`src/rtl/mmio_uart_tx.sv`:
```
// mmio_uart_tx: memory-mapped 8N1 UART transmitter with a TX FIFO.
// Register window of four words at BASE_ADDR: TXDATA, STATUS, CTRL, DIVISOR.
// Bytes stored to TXDATA are queued and shifted out LSB first on tx.
module mmio_uart_tx #(
  parameter logic [31:0] BASE_ADDR   = 32'h0000_1000,
  parameter int unsigned FIFO_DEPTH  = 8,
  parameter logic [15:0] DEFAULT_DIV = 16'd15
) (
  input  logic        clk,
  input  logic        rst,
  input  logic [31:0] a,
  input  logic [3:0]  mask,
  input  logic        we,
  input  logic [31:0] wd,
  output logic [31:0] rd,
  output logic        hit,
  output logic        tx
);

  localparam int unsigned PTR_W = $clog2(FIFO_DEPTH);
  localparam int unsigned CNT_W = PTR_W + 1;

  typedef enum logic [1:0] {
    S_IDLE  = 2'd0,
    S_START = 2'd1,
    S_DATA  = 2'd2,
    S_STOP  = 2'd3
  } state_e;

  // Register state
  logic [7:0]       mem_q [FIFO_DEPTH];
  logic [7:0]       mem_d [FIFO_DEPTH];
  logic [PTR_W-1:0] wr_ptr_q, wr_ptr_d;
  logic [PTR_W-1:0] rd_ptr_q, rd_ptr_d;
  logic [CNT_W-1:0] count_q, count_d;
  logic             ovf_q, ovf_d;
  logic             en_q, en_d;
  logic [15:0]      div_q, div_d;
  state_e           state_q, state_d;
  logic [7:0]       shift_q, shift_d;
  logic [2:0]       bit_cnt_q, bit_cnt_d;
  logic [15:0]      clk_cnt_q, clk_cnt_d;
  logic             tx_q, tx_d;

  // Decode and status helpers
  logic [1:0]       sel_s;
  logic             wr_s;
  logic             push_req_s;
  logic             push_acc_s;
  logic             pop_s;
  logic             full_s;
  logic             empty_s;
  logic             busy_s;
  logic             ovf_clr_s;
  logic [31:0]      status_s;

  // Store mask, byte offset and upper store data are not needed by this block
  logic             unused_s;
  assign unused_s = &{1'b0, mask, a[1:0], wd[31:16]};

  // Address decode and register-side status
  always_comb begin
    hit        = (a[31:4] == BASE_ADDR[31:4]);
    sel_s      = a[3:2];
    wr_s       = hit && we;
    full_s     = (count_q == CNT_W'(FIFO_DEPTH));
    empty_s    = (count_q == CNT_W'(0));
    busy_s     = (state_q != S_IDLE);
    push_req_s = wr_s && (sel_s == 2'd0);
    ovf_clr_s  = wr_s && (sel_s == 2'd1) && wd[3];
    status_s   = {16'd0, 8'(count_q), 4'd0, ovf_q, busy_s, empty_s, full_s};
  end

  // Combinational read mux, zero outside the window
  always_comb begin
    rd = 32'd0;
    if (hit) begin
      case (sel_s)
        2'd0:    rd = 32'd0;
        2'd1:    rd = status_s;
        2'd2:    rd = {31'd0, en_q};
        2'd3:    rd = {16'd0, div_q};
        default: rd = 32'd0;
      endcase
    end else begin
      rd = 32'd0;
    end
  end

  // Serialiser next state; pops the FIFO when a new frame starts
  always_comb begin
    state_d   = state_q;
    shift_d   = shift_q;
    bit_cnt_d = bit_cnt_q;
    clk_cnt_d = clk_cnt_q;
    tx_d      = tx_q;
    pop_s     = 1'b0;
    case (state_q)
      S_IDLE: begin
        if (en_q && !empty_s) begin
          pop_s     = 1'b1;
          shift_d   = mem_q[rd_ptr_q];
          tx_d      = 1'b0;
          clk_cnt_d = div_q;
          state_d   = S_START;
        end else begin
          tx_d    = 1'b1;
          state_d = S_IDLE;
        end
      end
      S_START: begin
        if (clk_cnt_q == 16'd0) begin
          tx_d      = shift_q[0];
          shift_d   = {1'b0, shift_q[7:1]};
          bit_cnt_d = 3'd0;
          clk_cnt_d = div_q;
          state_d   = S_DATA;
        end else begin
          clk_cnt_d = clk_cnt_q - 16'd1;
        end
      end
      S_DATA: begin
        if (clk_cnt_q == 16'd0) begin
          clk_cnt_d = div_q;
          if (bit_cnt_q == 3'd7) begin
            tx_d    = 1'b1;
            state_d = S_STOP;
          end else begin
            tx_d      = shift_q[0];
            shift_d   = {1'b0, shift_q[7:1]};
            bit_cnt_d = bit_cnt_q + 3'd1;
          end
        end else begin
          clk_cnt_d = clk_cnt_q - 16'd1;
        end
      end
      S_STOP: begin
        if (clk_cnt_q == 16'd0) begin
          // Back-to-back frames: next start bit follows the stop bit directly
          if (en_q && !empty_s) begin
            pop_s     = 1'b1;
            shift_d   = mem_q[rd_ptr_q];
            tx_d      = 1'b0;
            clk_cnt_d = div_q;
            state_d   = S_START;
          end else begin
            tx_d    = 1'b1;
            state_d = S_IDLE;
          end
        end else begin
          clk_cnt_d = clk_cnt_q - 16'd1;
        end
      end
      default: begin
        tx_d    = 1'b1;
        state_d = S_IDLE;
      end
    endcase
  end

  // FIFO, overflow and control register next state
  always_comb begin
    mem_d    = mem_q;
    wr_ptr_d = wr_ptr_q;
    rd_ptr_d = rd_ptr_q;
    // A push into a full FIFO is still accepted when a pop frees a slot on the same edge
    push_acc_s = push_req_s && (!full_s || pop_s);
    if (push_acc_s) begin
      mem_d[wr_ptr_q] = wd[7:0];
      wr_ptr_d        = wr_ptr_q + PTR_W'(1);
    end else begin
      wr_ptr_d = wr_ptr_q;
    end
    if (pop_s) begin
      rd_ptr_d = rd_ptr_q + PTR_W'(1);
    end else begin
      rd_ptr_d = rd_ptr_q;
    end
    case ({push_acc_s, pop_s})
      2'b10:   count_d = count_q + CNT_W'(1);
      2'b01:   count_d = count_q - CNT_W'(1);
      default: count_d = count_q;
    endcase
    // Setting overflow takes priority over a same-edge clear
    if (push_req_s && !push_acc_s) begin
      ovf_d = 1'b1;
    end else if (ovf_clr_s) begin
      ovf_d = 1'b0;
    end else begin
      ovf_d = ovf_q;
    end
    if (wr_s && (sel_s == 2'd2)) begin
      en_d = wd[0];
    end else begin
      en_d = en_q;
    end
    if (wr_s && (sel_s == 2'd3)) begin
      div_d = wd[15:0];
    end else begin
      div_d = div_q;
    end
  end

  // FIFO storage; contents need no reset since pointers define validity
  always_ff @(posedge clk) begin
    mem_q <= mem_d;
  end

  // Control, pointer and serialiser state with synchronous reset
  always_ff @(posedge clk) begin
    if (rst) begin
      wr_ptr_q  <= '0;
      rd_ptr_q  <= '0;
      count_q   <= '0;
      ovf_q     <= 1'b0;
      en_q      <= 1'b1;
      div_q     <= DEFAULT_DIV;
      state_q   <= S_IDLE;
      shift_q   <= 8'd0;
      bit_cnt_q <= 3'd0;
      clk_cnt_q <= 16'd0;
      tx_q      <= 1'b1;
    end else begin
      wr_ptr_q  <= wr_ptr_d;
      rd_ptr_q  <= rd_ptr_d;
      count_q   <= count_d;
      ovf_q     <= ovf_d;
      en_q      <= en_d;
      div_q     <= div_d;
      state_q   <= state_d;
      shift_q   <= shift_d;
      bit_cnt_q <= bit_cnt_d;
      clk_cnt_q <= clk_cnt_d;
      tx_q      <= tx_d;
    end
  end

  assign tx = tx_q;

endmodule

```
`config.mk`:
```
export PLATFORM = ihp-sg13g2
export DESIGN_NAME = mmio_uart_tx
export DESIGN_NICKNAME = d
export VERILOG_FILES = /design/src/rtl/mmio_uart_tx.sv
export SDC_FILE = /design/constraint.sdc
export NUM_CORES = 1
export LEC_CHECK = 0
export ABC_CLOCK_PERIOD_IN_PS = 2600
export BUFFER_PORTS_ARGS = -buffer_cell sg13g2_buf_2
export CAP_MARGIN = 10
export CELL_PAD_IN_SITES_DETAIL_PLACEMENT = 1
export CELL_PAD_IN_SITES_GLOBAL_PLACEMENT = 2
export CORE_MARGIN = 17
export CORE_UTILIZATION = 30
export DETAILED_ROUTE_END_ITERATION = 6
export PLACE_DENSITY_LB_ADDON = 0.1
export SETUP_SLACK_MARGIN = 0.1
export SLEW_MARGIN = 0
export SYNTH_ARGS = -nofsm -noshare
export SYNTH_HDL_FRONTEND = slang
export SYNTH_SLANG_ARGS = --single-unit
export TNS_END_PERCENT = 20
```
`constraint.sdc`:
```
create_clock -name clk -period 2.6 [get_ports clk]
set_clock_uncertainty 0.2 [all_clocks]
set_input_delay 0.26 -clock clk [delete_from_list [all_inputs] [get_ports clk]]
set_output_delay 0.26 -clock clk [all_outputs]
set_load 0.01 [all_outputs]
```
==> results of run 1 <==
## final cells by class
cell class                      instances  area (um^2)  area share, %
Sequential cell                       122         5980           38.5
Multi-Input combinational cell        473         5550           35.8
Clock buffer                           49         1500           9.70
Timing Repair Buffer                  150         1380           8.87
Tie cell                              138         1000           6.46
Inverter                               12         67.1          0.433
Clock inverter                          6         32.7          0.211
## layer usage
metal	up-vias	track usage [%]	share of wire (%)	wire length, um
Metal5	-	0	0	0
Metal3	55	10.4	43	11800
Metal4	0	0	1.4	381
Metal1	2913	-	-	-
Metal2	2464	16.0	55	15000
## power by group
part	internal, mW	total (mW)	switching (mW)
Sequential	2.70	2.81	0.106
Clock	1.83	2.57	0.742
Combinational	0.633	1.51	0.873
Total	5.16	6.88	1.72
## metrics by stage
stage	hold WS (ns)	std cells
2_1_floorplan	0.0809	823
3_3_place_gp	0.0947	878
3_5_place_dp	0.102	878
4_1_cts	0.0408	950
5_1_grt	0.0452	950
6_report	0.0607	950
## cell usage in the layout, fill, tap and decap left out, drive strengths merged
cell type      n
a22oi         20
a21oi         61
nand2         76
nor2          36
nand3         21
o21ai         38
nor3          15
and4           2
nor4          16
or2            4
or4            5
tiehi        122
tielo         16
nand2b         8
nand3b         1
inv           18
buf          182
nand4         16
a21o           3
a221oi         2
xor2           5
nor2b         15
xnor2          7
dfrbpq       122
and3           7
mux2          75
dlygate4sd3   17
mux4          16
or3            4
and2          20
## cell families (layout without fill, tap and decap cells)
group	after synthesis	count (layout)	synth area share [%]
and+or+nand+nor	246	246	18.0
AOI/OAI and AO/OA	124	124	9.72
DFF	122	122	48.7
muxes	91	91	16.0
buffers and inverters	90	217	6.03
xor gates and xnor gates	12	12	1.42
other	2	138	0.118
## worst max-delay path: stages, from the launching register on
cell             delay, ns
sg13g2_dfrbpq_1       0.23
sg13g2_or4_1          0.28
sg13g2_or4_1          0.28
sg13g2_nor4_2         0.28
sg13g2_nor3_2         0.18
sg13g2_nor4_1         0.18
sg13g2_buf_1          0.30
sg13g2_mux2_1         0.23
## sequential cells by signal (all words and copies together) (netlist names), 2 cells and up
register,count
bit_cnt_q,3
div_q,16
wr_ptr_q,3
count_q,4
clk_cnt_q,16
rd_ptr_q,3
shift_q,8
state_q,2
mem_q,64
## final timing paths
check	start	end
min reg2reg	shift_q[0]	shift_q[0]
max reg2reg	clk_cnt_q[0]	mem_q[61]
min	we	en_q
max	clk_cnt_q[0]	mem_q[61]
## what timing repair did
item,4_1_cts,5_1_grt
hold endpoints to repair,27,0
setup endpoints to repair,0,0
hold buffers,17,0
==> results.md, run 1 <==
- The biggest fanout along the worst timing path is 8.
- The latest clock arrival within the worst-skew pair is 0.37 ns.
- The run finished, with violations left.
- The antenna diode count is 0.
- After detailed routing, the total wire length is 27.2 mm.
- The die boundary width is 236 um.
- The global-route wire length before repair is 41.8 mm.
- For this run the aggregate overflow at the end of global routing stands at 0.
- For this run, the number of Yosys warnings is 1.
- The worst hold path passes through 4 cells.
- Once detail routing completed, the nets flagged for antenna violations numbered 0.
- For this design the ratio of total power to cell area is 444 nW/um^2.
- The number of antenna violations at the first check in global routing is 0.
- The final worst-path setup slack is 0.327 ns.
- The pin count of the biggest net entering global routing is 17.
- Across all register-to-register paths, the minimum setup slack is 0.33 ns.
- The number of gates given a new drive strength after cts is 0.
- The final count of negative-setup-slack endpoints is 0.
- The final route contains 5432 vias.
- Setup repair after global routing left no endpoint under its margin.
- Yosys attributes the largest share of cell area to sg13g2_dfrbpq_1, sg13g2_mux2_1, sg13g2_mux4_1.
- The clock transition time at the flip-flop clock pins of the worst setup and hold paths is 0.02 ns.
- Prior to clock tree synthesis, the placed netlist has a worst setup slack of 0.295 ns.
- The die outline area is 55800 um^2.
- The root cell of the clock tree is sg13g2_buf_8.
- Measured against its own limit, the worst slew margin works out to 83.0%.
- The worst endpoint data arrival time is 2.32 ns.
- The number of endpoints with negative hold slack in the final report is 0.
- For the worst flop-to-flop path, the logic depth is 7.
- The leakage power total is 1560 nW.
- The path type of the worst min-delay path is in2reg.
- The highest ir drop seen on vdd is 16.9 mV.
- The DRC violations left is 0.
- The number of max-fanout violations in the final report is 1.
- Once placement finished, the instance area stood at 13700 um^2.
- For this run, the share of the core covered by cells in the final layout is 38.4%.
- Based on the critical path, the design can be clocked at up to 440 MHz.
- After detailed routing, the average wire length per cell comes to 28.6 um.
- The final standard cell area without fillers is 15500 um^2.
- TritonCTS built the clock tree.
- After layout, the worst path uses 87.4% of the clock period.
- The area growth from synthesis to layout is 26.3%.
- The required time of the critical path is 2.65 ns.
- The mean post-synth cell area is 17.9 um^2.
- The H-tree generated during clock tree synthesis spans 5 levels.
- The commonest cells after synthesis are sg13g2_dfrbpq_1, sg13g2_mux2_1, sg13g2_nand2_1, sg13g2_a21oi_1, sg13g2_buf_1.
- The global-route total usage across every layer is 6.46%.
- The number of setup buffers added after CTS is 0.
- The leading cell type by number of instances after synthesis is sg13g2_dfrbpq_1.
- The total count of max-transition violations in the final report is 0.
- The last weighted congestion value of the routability-driven placer is 0.456.
- The post-synthesis register bit count is 122.
- The total number of nets in the final design is 1017.
- The post-synthesis instance area is 12300 um^2.
- Tap insertion was completed with 0 tapcells.
- For the pin with the worst max-slew slack, the measured transition is 0.427 ns.
- The number of CTS-inserted buffers is 49.
- After routing, the total negative slack on setup checks comes to 0 ns.
- The minimum clock period after layout is 2.27 ns.
- The first routing iteration left 239 violations.
- Max-cap violations in this run came to 0.
- The share of the Yosys chip area taken by registers is 48.7%.
- The first detailed-routing pass ran for 4 iterations.
- The number of primary I/O pins is 105.
- Overall power consumption after layout is estimated at 6.88 mW.
- The capturing element type of the critical path is a flop.
- The detailed-route vias per instance is 5.72.
- After synthesis, the netlist uses 37 different library cells.
- The most used flip-flop cell after synthesis is sg13g2_dfrbpq_1.
- The number of global-route vias before repair came to 5980.
- The final reports fail on fanout limit.
- In the final layout, the share of cells above drive strength 1 is 13.7%.
- In this run the biggest area consumer among cell types represents 48.7% of the synthesized area.
- sg13g2_dfrbpq_1 takes more of the synthesized area than any other cell.
- The critical path startpoint category is a flop.
- The number of clock sinks is 122.
- The critical path in this run is classified as reg2reg.
- The fill cell instance count of the final layout is 2818.
- The initialized floorplan defines 53 standard-cell rows.
- Once detailed placement completed, the half-perimeter wirelength came to 21.1 mm.
- Input and output buffers added on the ports amount to 66.
- The core region is 40400 um^2.
- In this run the deepest clock path goes through 3 buffers.
- The post-synthesis instance total is 687.
- In this run the vertical extent of the chip is 236 um.
- The initial cell density of the core is 30.4%.
Power figures use the tool's default switching activity.
==> run 2: changes to the inputs <==
--- a/config.mk
+++ b/config.mk
@@ -11,10 +11,11 @@
 export CELL_PAD_IN_SITES_DETAIL_PLACEMENT = 1
 export CELL_PAD_IN_SITES_GLOBAL_PLACEMENT = 2
 export CORE_MARGIN = 17
-export CORE_UTILIZATION = 30
+export CORE_UTILIZATION = 39
 export DETAILED_ROUTE_END_ITERATION = 6
 export PLACE_DENSITY_LB_ADDON = 0.1
 export SETUP_SLACK_MARGIN = 0.1
+export SKIP_LAST_GASP = 1
 export SLEW_MARGIN = 0
 export SYNTH_ARGS = -nofsm -noshare
 export SYNTH_HDL_FRONTEND = slang
==> results.md, run 2 (synthesis gave the netlist of run 1 again) <==
- The critical path startpoint is clk_cnt_q[4].
- The stage delay of the slowest cell on the critical path is 0.73 ns.
- The share of total power dissipated in combinational logic is 22.3%.
- The internal cell power is 5.18 mW.
- For this configuration, the core starts out at a cell density of 39.9%.
- The H-tree was split into 5 levels.
- More flip-flops sit in one register than any other, and that register is mem_q.
- The design received a total of 0 well taps at floorplan.
- STA puts the critical path data required time at 2.64 ns.
- After detailed routing, the number of vias per cell comes to 5.91.
- Row generation in the floorplan step produced 46 rows.
- Entering global routing, the biggest net connects 17 pins.
- The leakage power total is 960 nW.
- The starting DRC count in detailed routing is 272.
- STA classifies the critical path startpoint as a flop.
- Setup repair after global routing could not meet its margin everywhere.
- The total count of max-transition violations in the final report is 0.
- Across the run, the number of max-cap violations was 0.
- The number of max-fanout violations in the final report is 1.
- The antenna diode count is 0.
- The critical path goes through or4_1 -> or4_1 -> or4_1 -> nand4_1 -> nand4_1 -> mux2_1.
- The worst endpoint data arrival time is 2.53 ns.
- The share of total power in the clock network is 37.2%.
- The areal power density over the cells is 444 nW/um^2.
- For this design the total switching power over the nets is 1.74 mW.
- The run finished, with violations left.
- The path type of the worst min-delay path is in2reg.
- The root cell of the clock tree is sg13g2_buf_8.
- Detailed placement ended at an HPWL of 21.5 mm.
- In this run the most critical hold path is launched from we.
- The average wire length per cell after detail routing is 29.8 um.
- For this design, the sink count on the clock tree is 122.
- Net switching is 25.1% of the power.
- The largest buffer count on any clock path is 3.
- The number of buffers added on ports is 66.
- The sum of internal, switching and leakage power is 6.92 mW.
- The number of global-route vias before repair was 6078.
- The top cell types in the final layout, fill and taps aside, are sg13g2_dfrbpq_1, sg13g2_tiehi, sg13g2_nand2_1, sg13g2_mux2_1, sg13g2_buf_2.
- The total number of nets in the final design is 1022.
- The remaining antenna violation count after routing is 0.
- The share of post-route cells with drive strength above 1 is 13.5%.
- The final reports fail on fanout limit.
- The total length of routed wires is 28.4 mm.
- The capturing element type of the critical path is a flop.
- Summed over all layers, the global routing overflow is 0.
- For the pin with the worst max-slew slack, the measured transition is 0.819 ns.
- The final critical path takes up 95.8% of the cycle.
- The flip-flop count of the largest register after layout is 64.
- The cell with the largest stage delay on the worst path is sg13g2_nand4_1.
- The worst-case IR drop observed on VDD is 15.1 mV.
- The clock transition time at the flip-flop clock pins of the worst setup and hold paths is 0.03 ns.
- The total negative slack for setup checks is 0 ns.
- The die boundary width is 211 um.
- Compared with the post-synthesis result, the final layout area differs by 26.8%.
- The latest clock arrival within the worst-skew pair is 0.37 ns.
- The last weighted congestion value of the routability-driven placer is 0.454.
- In this design, the critical path's most frequently occurring cell is sg13g2_or4_1.
- The number of antenna violations at the first check in global routing is 0.
- Global routing used 8.54% of the available tracks across all layers.
- The die outline area is 44700 um^2.
- Setup violations remaining at the end of the flow were counted as 0.
- The number of CTS-inserted buffers is 49.
- The pre-antenna-repair detailed-routing pass consisted of 4 iterations.
- The number of primary I/O pins is 105.
- The maximum operating frequency is 401 MHz.
- The origin of the critical flop-to-flop path is clk_cnt_q[4].
- The biggest fanout along the worst timing path is 8.
- The DRC violations left is 0.
- The TritonCTS clock tree is built.
- The detailed router placed 5643 vias in this run.
- The worst path needs 2.49 ns of the cycle, external delays included.
- The relative slew slack is 67.4%.
- Post-CTS repair changed the size of 0 cells.
- The largest registers in the layout are mem_q x64, clk_cnt_q x16, div_q x16.
- The area of the core is 30800 um^2.
- Sequential cells account for 40.5% of the total power.
- In this run the vertical extent of the chip is 211 um.
- The number of endpoints with negative hold slack in the final report is 0.
- The global-route wire length before repair is 43.9 mm.
- The startpoint-to-endpoint class of the critical path is reg2reg.
==> run 2: timing repair <==
action	in CTS	in global routing
setup buffers	1	2
setup endpoints to repair	33	40
hold buffers	18	0
pin swaps	1	2
endpoints found under the hold margin	19	0
==> run 2: power groups by stage <==
| stage | logic [mW] | clock network (mW) | registers [mW] |
|---|---|---|---|
| finish | 1.54 | 2.57 | 2.80 |
| floorplan | 1.19 | 0 | 2.76 |
| global placement | 1.50 | 0 | 2.82 |
| detailed placement | 1.52 | 0 | 2.82 |
| CTS | 1.55 | 2.60 | 2.80 |
| global route | 1.71 | 2.70 | 2.81 |
==> run 2: critical path, delay by kind of cell, from the launching register on <==
kind / cells / cell delay [ns]
DFF: 1 / 0.21
muxes: 1 / 0.27
and+or+nand+nor: 5 / 1.68
==> run 2: layout make-up <==
class / instances / area, um^2
Fill cell: 2042 / 15200
Sequential cell: 122 / 5980
Multi-Input combinational cell: 473 / 5550
Clock buffer: 49 / 1500
Timing Repair Buffer: 155 / 1440
Tie cell: 138 / 1000
Inverter: 12 / 67.1
Clock inverter: 6 / 32.7
==> run 2: path summary, 6_finish.rpt <==
path | endpoint | slack [ns] | cells past startpoint
min | en_q | 0.06 | 4
max reg2reg | mem_q[21] | 0.11 | 6
min reg2reg | shift_q[5] | 0.11 | 2
max | mem_q[21] | 0.11 | 6
==> run 2: layer usage <==
| metal | vias up | routed length (um) | GRT usage (%) |
|---|---|---|---|
| Metal3 | 82 | 11600 | 12.4 |
| Metal5 | - | 14 | 0 |
| Metal1 | 2927 | - | - |
| Metal4 | 2 | 624 | 0.178 |
| Metal2 | 2632 | 16200 | 22.8 |
==> run 2: per-stage QoR <==
stage / cells / util, % / worst slack, ns / hold WS [ns] / area, um^2
after floorplan: 823 / - / 0.719 / 0.0809 / 13300
after global placement: 879 / 44.5 / 0.0263 / 0.0958 / 13700
after detailed placement: 879 / 44.5 / -0.0353 / 0.103 / 13700
after CTS: 953 / 50.5 / 0.0158 / 0.0415 / 15500
after global routing: 955 / 50.6 / -0.0347 / 0.0466 / 15600
final: 955 / 50.6 / 0.109 / 0.0597 / 15600
==> run 3: changes to the inputs <==
--- a/config.mk
+++ b/config.mk
@@ -5,13 +5,13 @@
 export SDC_FILE = /design/constraint.sdc
 export NUM_CORES = 1
 export LEC_CHECK = 0
-export ABC_CLOCK_PERIOD_IN_PS = 2600
+export ABC_CLOCK_PERIOD_IN_PS = 2050
 export BUFFER_PORTS_ARGS = -buffer_cell sg13g2_buf_2
 export CAP_MARGIN = 10
 export CELL_PAD_IN_SITES_DETAIL_PLACEMENT = 1
 export CELL_PAD_IN_SITES_GLOBAL_PLACEMENT = 2
 export CORE_MARGIN = 17
-export CORE_UTILIZATION = 39
+export CORE_UTILIZATION = 36
 export DETAILED_ROUTE_END_ITERATION = 6
 export PLACE_DENSITY_LB_ADDON = 0.1
 export SETUP_SLACK_MARGIN = 0.1
==> constraint.sdc (replaced) <==
create_clock -name clk -period 2.05 [get_ports clk]
set_clock_uncertainty 0.2 [all_clocks]
set_input_delay 0.205 -clock clk [delete_from_list [all_inputs] [get_ports clk]]
set_output_delay 0.205 -clock clk [all_outputs]
set_load 0.01 [all_outputs]
==> results.md, run 3 (synthesis gave the netlist of run 1 again) <==
- The HPWL after detailed placement is 21.1 mm.
- The pre-CTS setup slack is 0.0456 ns.
- Compared with the post-synthesis result, the final layout area differs by 31.3%.
- The completed layout was analyzed and its total power is 8.92 mW.
- Headroom to the max-slew limit came out at 81.3%.
- The number of endpoints with negative hold slack in the final report is 0.
- Measured along the y axis, the die boundary spans 219 um.
- The detailed router placed 5687 vias in this run.
- The slew at the pin closest to its max-slew limit is 0.469 ns.
- The cell area after placement is 14000 um^2.
- The longest clock path from root to sink contains 3 buffers.
- The detail route stage leaves a number of antenna-violating nets equal to 0.
- Setup violations remaining at the end of the flow were counted as 0.
- For this design the total switching power over the nets is 2.21 mW.
- The min-delay analysis places its worst path in the category in2reg.
- The final worst-path setup slack is 0.115 ns.
- Entering global routing, the biggest net connects 17 pins.
- The number of max-fanout violations in the final report is 1.
- STA puts the critical path data required time at 2.10 ns.
- The pre-antenna-repair detailed-routing pass consisted of 4 iterations.
- The well tap count is 0.
- Of all nets on the critical path, the largest fanout is 8.
- TritonCTS built the clock tree.
- The worst setup path is captured at a flop.
- The largest registers in the layout are mem_q x64, clk_cnt_q x16, div_q x16.
- The total count of max-transition violations in the final report is 0.
- The number of global-route vias before repair is 6126.
- The initial cell density of the core is 36.7%.
- The highest ir drop seen on vdd is 4.61 mV.
- The most frequent standard cell in the layout excluding fill and tap cells is sg13g2_tiehi.
- The number of antenna violations at the first check in global routing is 0.
- The flow ran to the end, but the final reports show violations.
- The die is 219 um wide.
- The antenna diode count is 0.
- The end of the worst register-to-register path is mem_q[29].
- The finished layout holds 990 standard cells, fillers aside.
- The register share of total power is 39.9%.
- For the worst flop-to-flop path, the logic depth is 8.
- The total area inside the core boundary comes to 33400 um^2.
- The share of post-route cells with drive strength above 1 is 15.5%.
- The root cell of the clock tree is sg13g2_buf_8.
- Data arrives at the worst endpoint at 1.98 ns.
- CTS built an H-tree with a depth of 5.
- At the end of routability-driven placement, the weighted congestion stood at 0.482.
- Max-cap violations in this run came to 0.
- The checks that failed: fanout limit.
- The number of buffers added on ports is 66.
- The average wire length per cell after detail routing is 27.8 um.
- Counting instances, the worst hold path has a depth of 5.
- Across every metal layer, demand over resource in global routing totals 7.69%.
- In the routed layout, each cell is associated on average with a via count of 5.74.
- For this design the top-level I/O count stands at 105.
- The internal cell power is 6.70 mW.
- The clock transition time at the flip-flop clock pins of the worst setup and hold paths is 0.02 ns.
- Net switching is 24.8% of the power.
- CTS saw 122 sinks.
- For this run the aggregate overflow at the end of global routing stands at 0.
- The startpoint-to-endpoint class of the critical path is reg2reg.
- The minimum clock period after layout is 1.94 ns.
- The worst hold path begins at a[3].
- The later pin in the worst-skew pair is clocked with a latency of 0.37 ns.
- The register with the highest flop count is mem_q.
- The worst hold path endpoint is ovf_q.
- The top cell types in the final layout, fill and taps aside, are sg13g2_tiehi, sg13g2_dfrbpq_1, sg13g2_buf_2.
- Setup repair after global routing could not meet its margin everywhere.
- The total length of routed wires is 27.5 mm.
- In this run the critical register-to-register path is launched from clk_cnt_q[0].
- Per report_power, the combinational group accounts for 23.6% of the total.
- The first global-routing pass estimated 42.8 mm of wire.
- The starting DRC count in detailed routing is 289.
- The number of CTS-inserted buffers is 49.
- The die covers 47800 um^2.
- The maximum operating frequency is 517 MHz.
- The number of placed instances, taps included, is 897.
- Across all register-to-register paths, the minimum setup slack is 0.11 ns.
- The final critical path takes up 94.4% of the cycle.
- The critical path startpoint category is a flop.
- The register with the most flip-flops in the layout has 64 of them.
- The net count of the finished layout is 1057.
- Summed over all cells, the static leakage comes to 1090 nW.
- The share of total power in the clock network is 36.4%.
- The filler cells instantiated in the layout total 2245.
- The DRC violations left is 0.
- The site row count is 48.
- Setup total negative slack on the finished layout was measured at 0 ns.
- After routing the design area is 16100 um^2.
- The areal power density over the cells is 553 nW/um^2.
## run 3: stage by stage
stage	hold slack [ns]	utilization, %
6_report	0.0412	48.2
5_1_grt	0.0336	48.2
4_1_cts	0.00234	47.7
3_5_place_dp	0.101	41.8
3_3_place_gp	0.0943	41.8
2_1_floorplan	0.0809	-
## run 3: power by group through the flow
stage	Combinational, mW	Sequential, mW	Clock, mW
2_1_floorplan	1.51	3.50	0
3_3_place_gp	1.97	3.57	0
3_5_place_dp	2.00	3.58	0
4_1_cts	2.03	3.55	3.29
5_1_grt	2.30	3.58	3.42
6_report	2.11	3.56	3.25
## run 3: final cells by class
class / count / area, um^2 / share of cell area [%]
multi-input cells: 473 / 5590 / 34.7
flip-flops and latches: 122 / 5980 / 37.1
clock inverters: 6 / 32.7 / 0.203
inverters: 12 / 67.1 / 0.416
clock buffers: 49 / 1500 / 9.33
repair buffers: 190 / 1940 / 12.0
tie cells: 138 / 1000 / 6.21
## run 3: worst max-delay path by stage
| stage | startpoint | end | slack [ns] | depth (start not counted) |
|---|---|---|---|---|
| 2_1_floorplan | clk_cnt_q[0] | mem_q[10] | 0.17 | 11 |
| 3_3_place_gp | a[7] | mem_q[52] | 0.06 | 8 |
| 3_5_place_dp | a[7] | mem_q[62] | 0.05 | 8 |
| 4_1_cts | clk_cnt_q[5] | mem_q[10] | 0.07 | 7 |
| 5_1_grt | clk_cnt_q[6] | mem_q[29] | 0.03 | 8 |
| 6_report | clk_cnt_q[0] | mem_q[29] | 0.11 | 8 |
## run 3: metal layers
| metal | vias up | wire, um | GRT usage [%] |
|---|---|---|---|
| Metal5 | - | 0 | 0 |
| Metal1 | 3008 | - | - |
| Metal2 | 2603 | 15900 | 20.2 |
| Metal3 | 76 | 11100 | 11.4 |
| Metal4 | 0 | 517 | 0.119 |
## run 3: worst max-delay path, cell delays in order, from the launching register on
cell             delay [ns]
sg13g2_dfrbpq_2        0.19
sg13g2_or4_1           0.23
sg13g2_or4_1           0.27
sg13g2_buf_1           0.10
sg13g2_nor4_2          0.20
sg13g2_nor3_2          0.15
sg13g2_nor4_2          0.17
sg13g2_buf_8           0.15
sg13g2_mux2_1          0.16
## run 3: what timing repair did
action,4_1_cts,5_1_grt
resized for setup,2,11
setup buffers,0,11
endpoints found under the hold margin,27,1
hold buffers,26,1
pin swaps,1,12
endpoints found under the setup margin,38,98
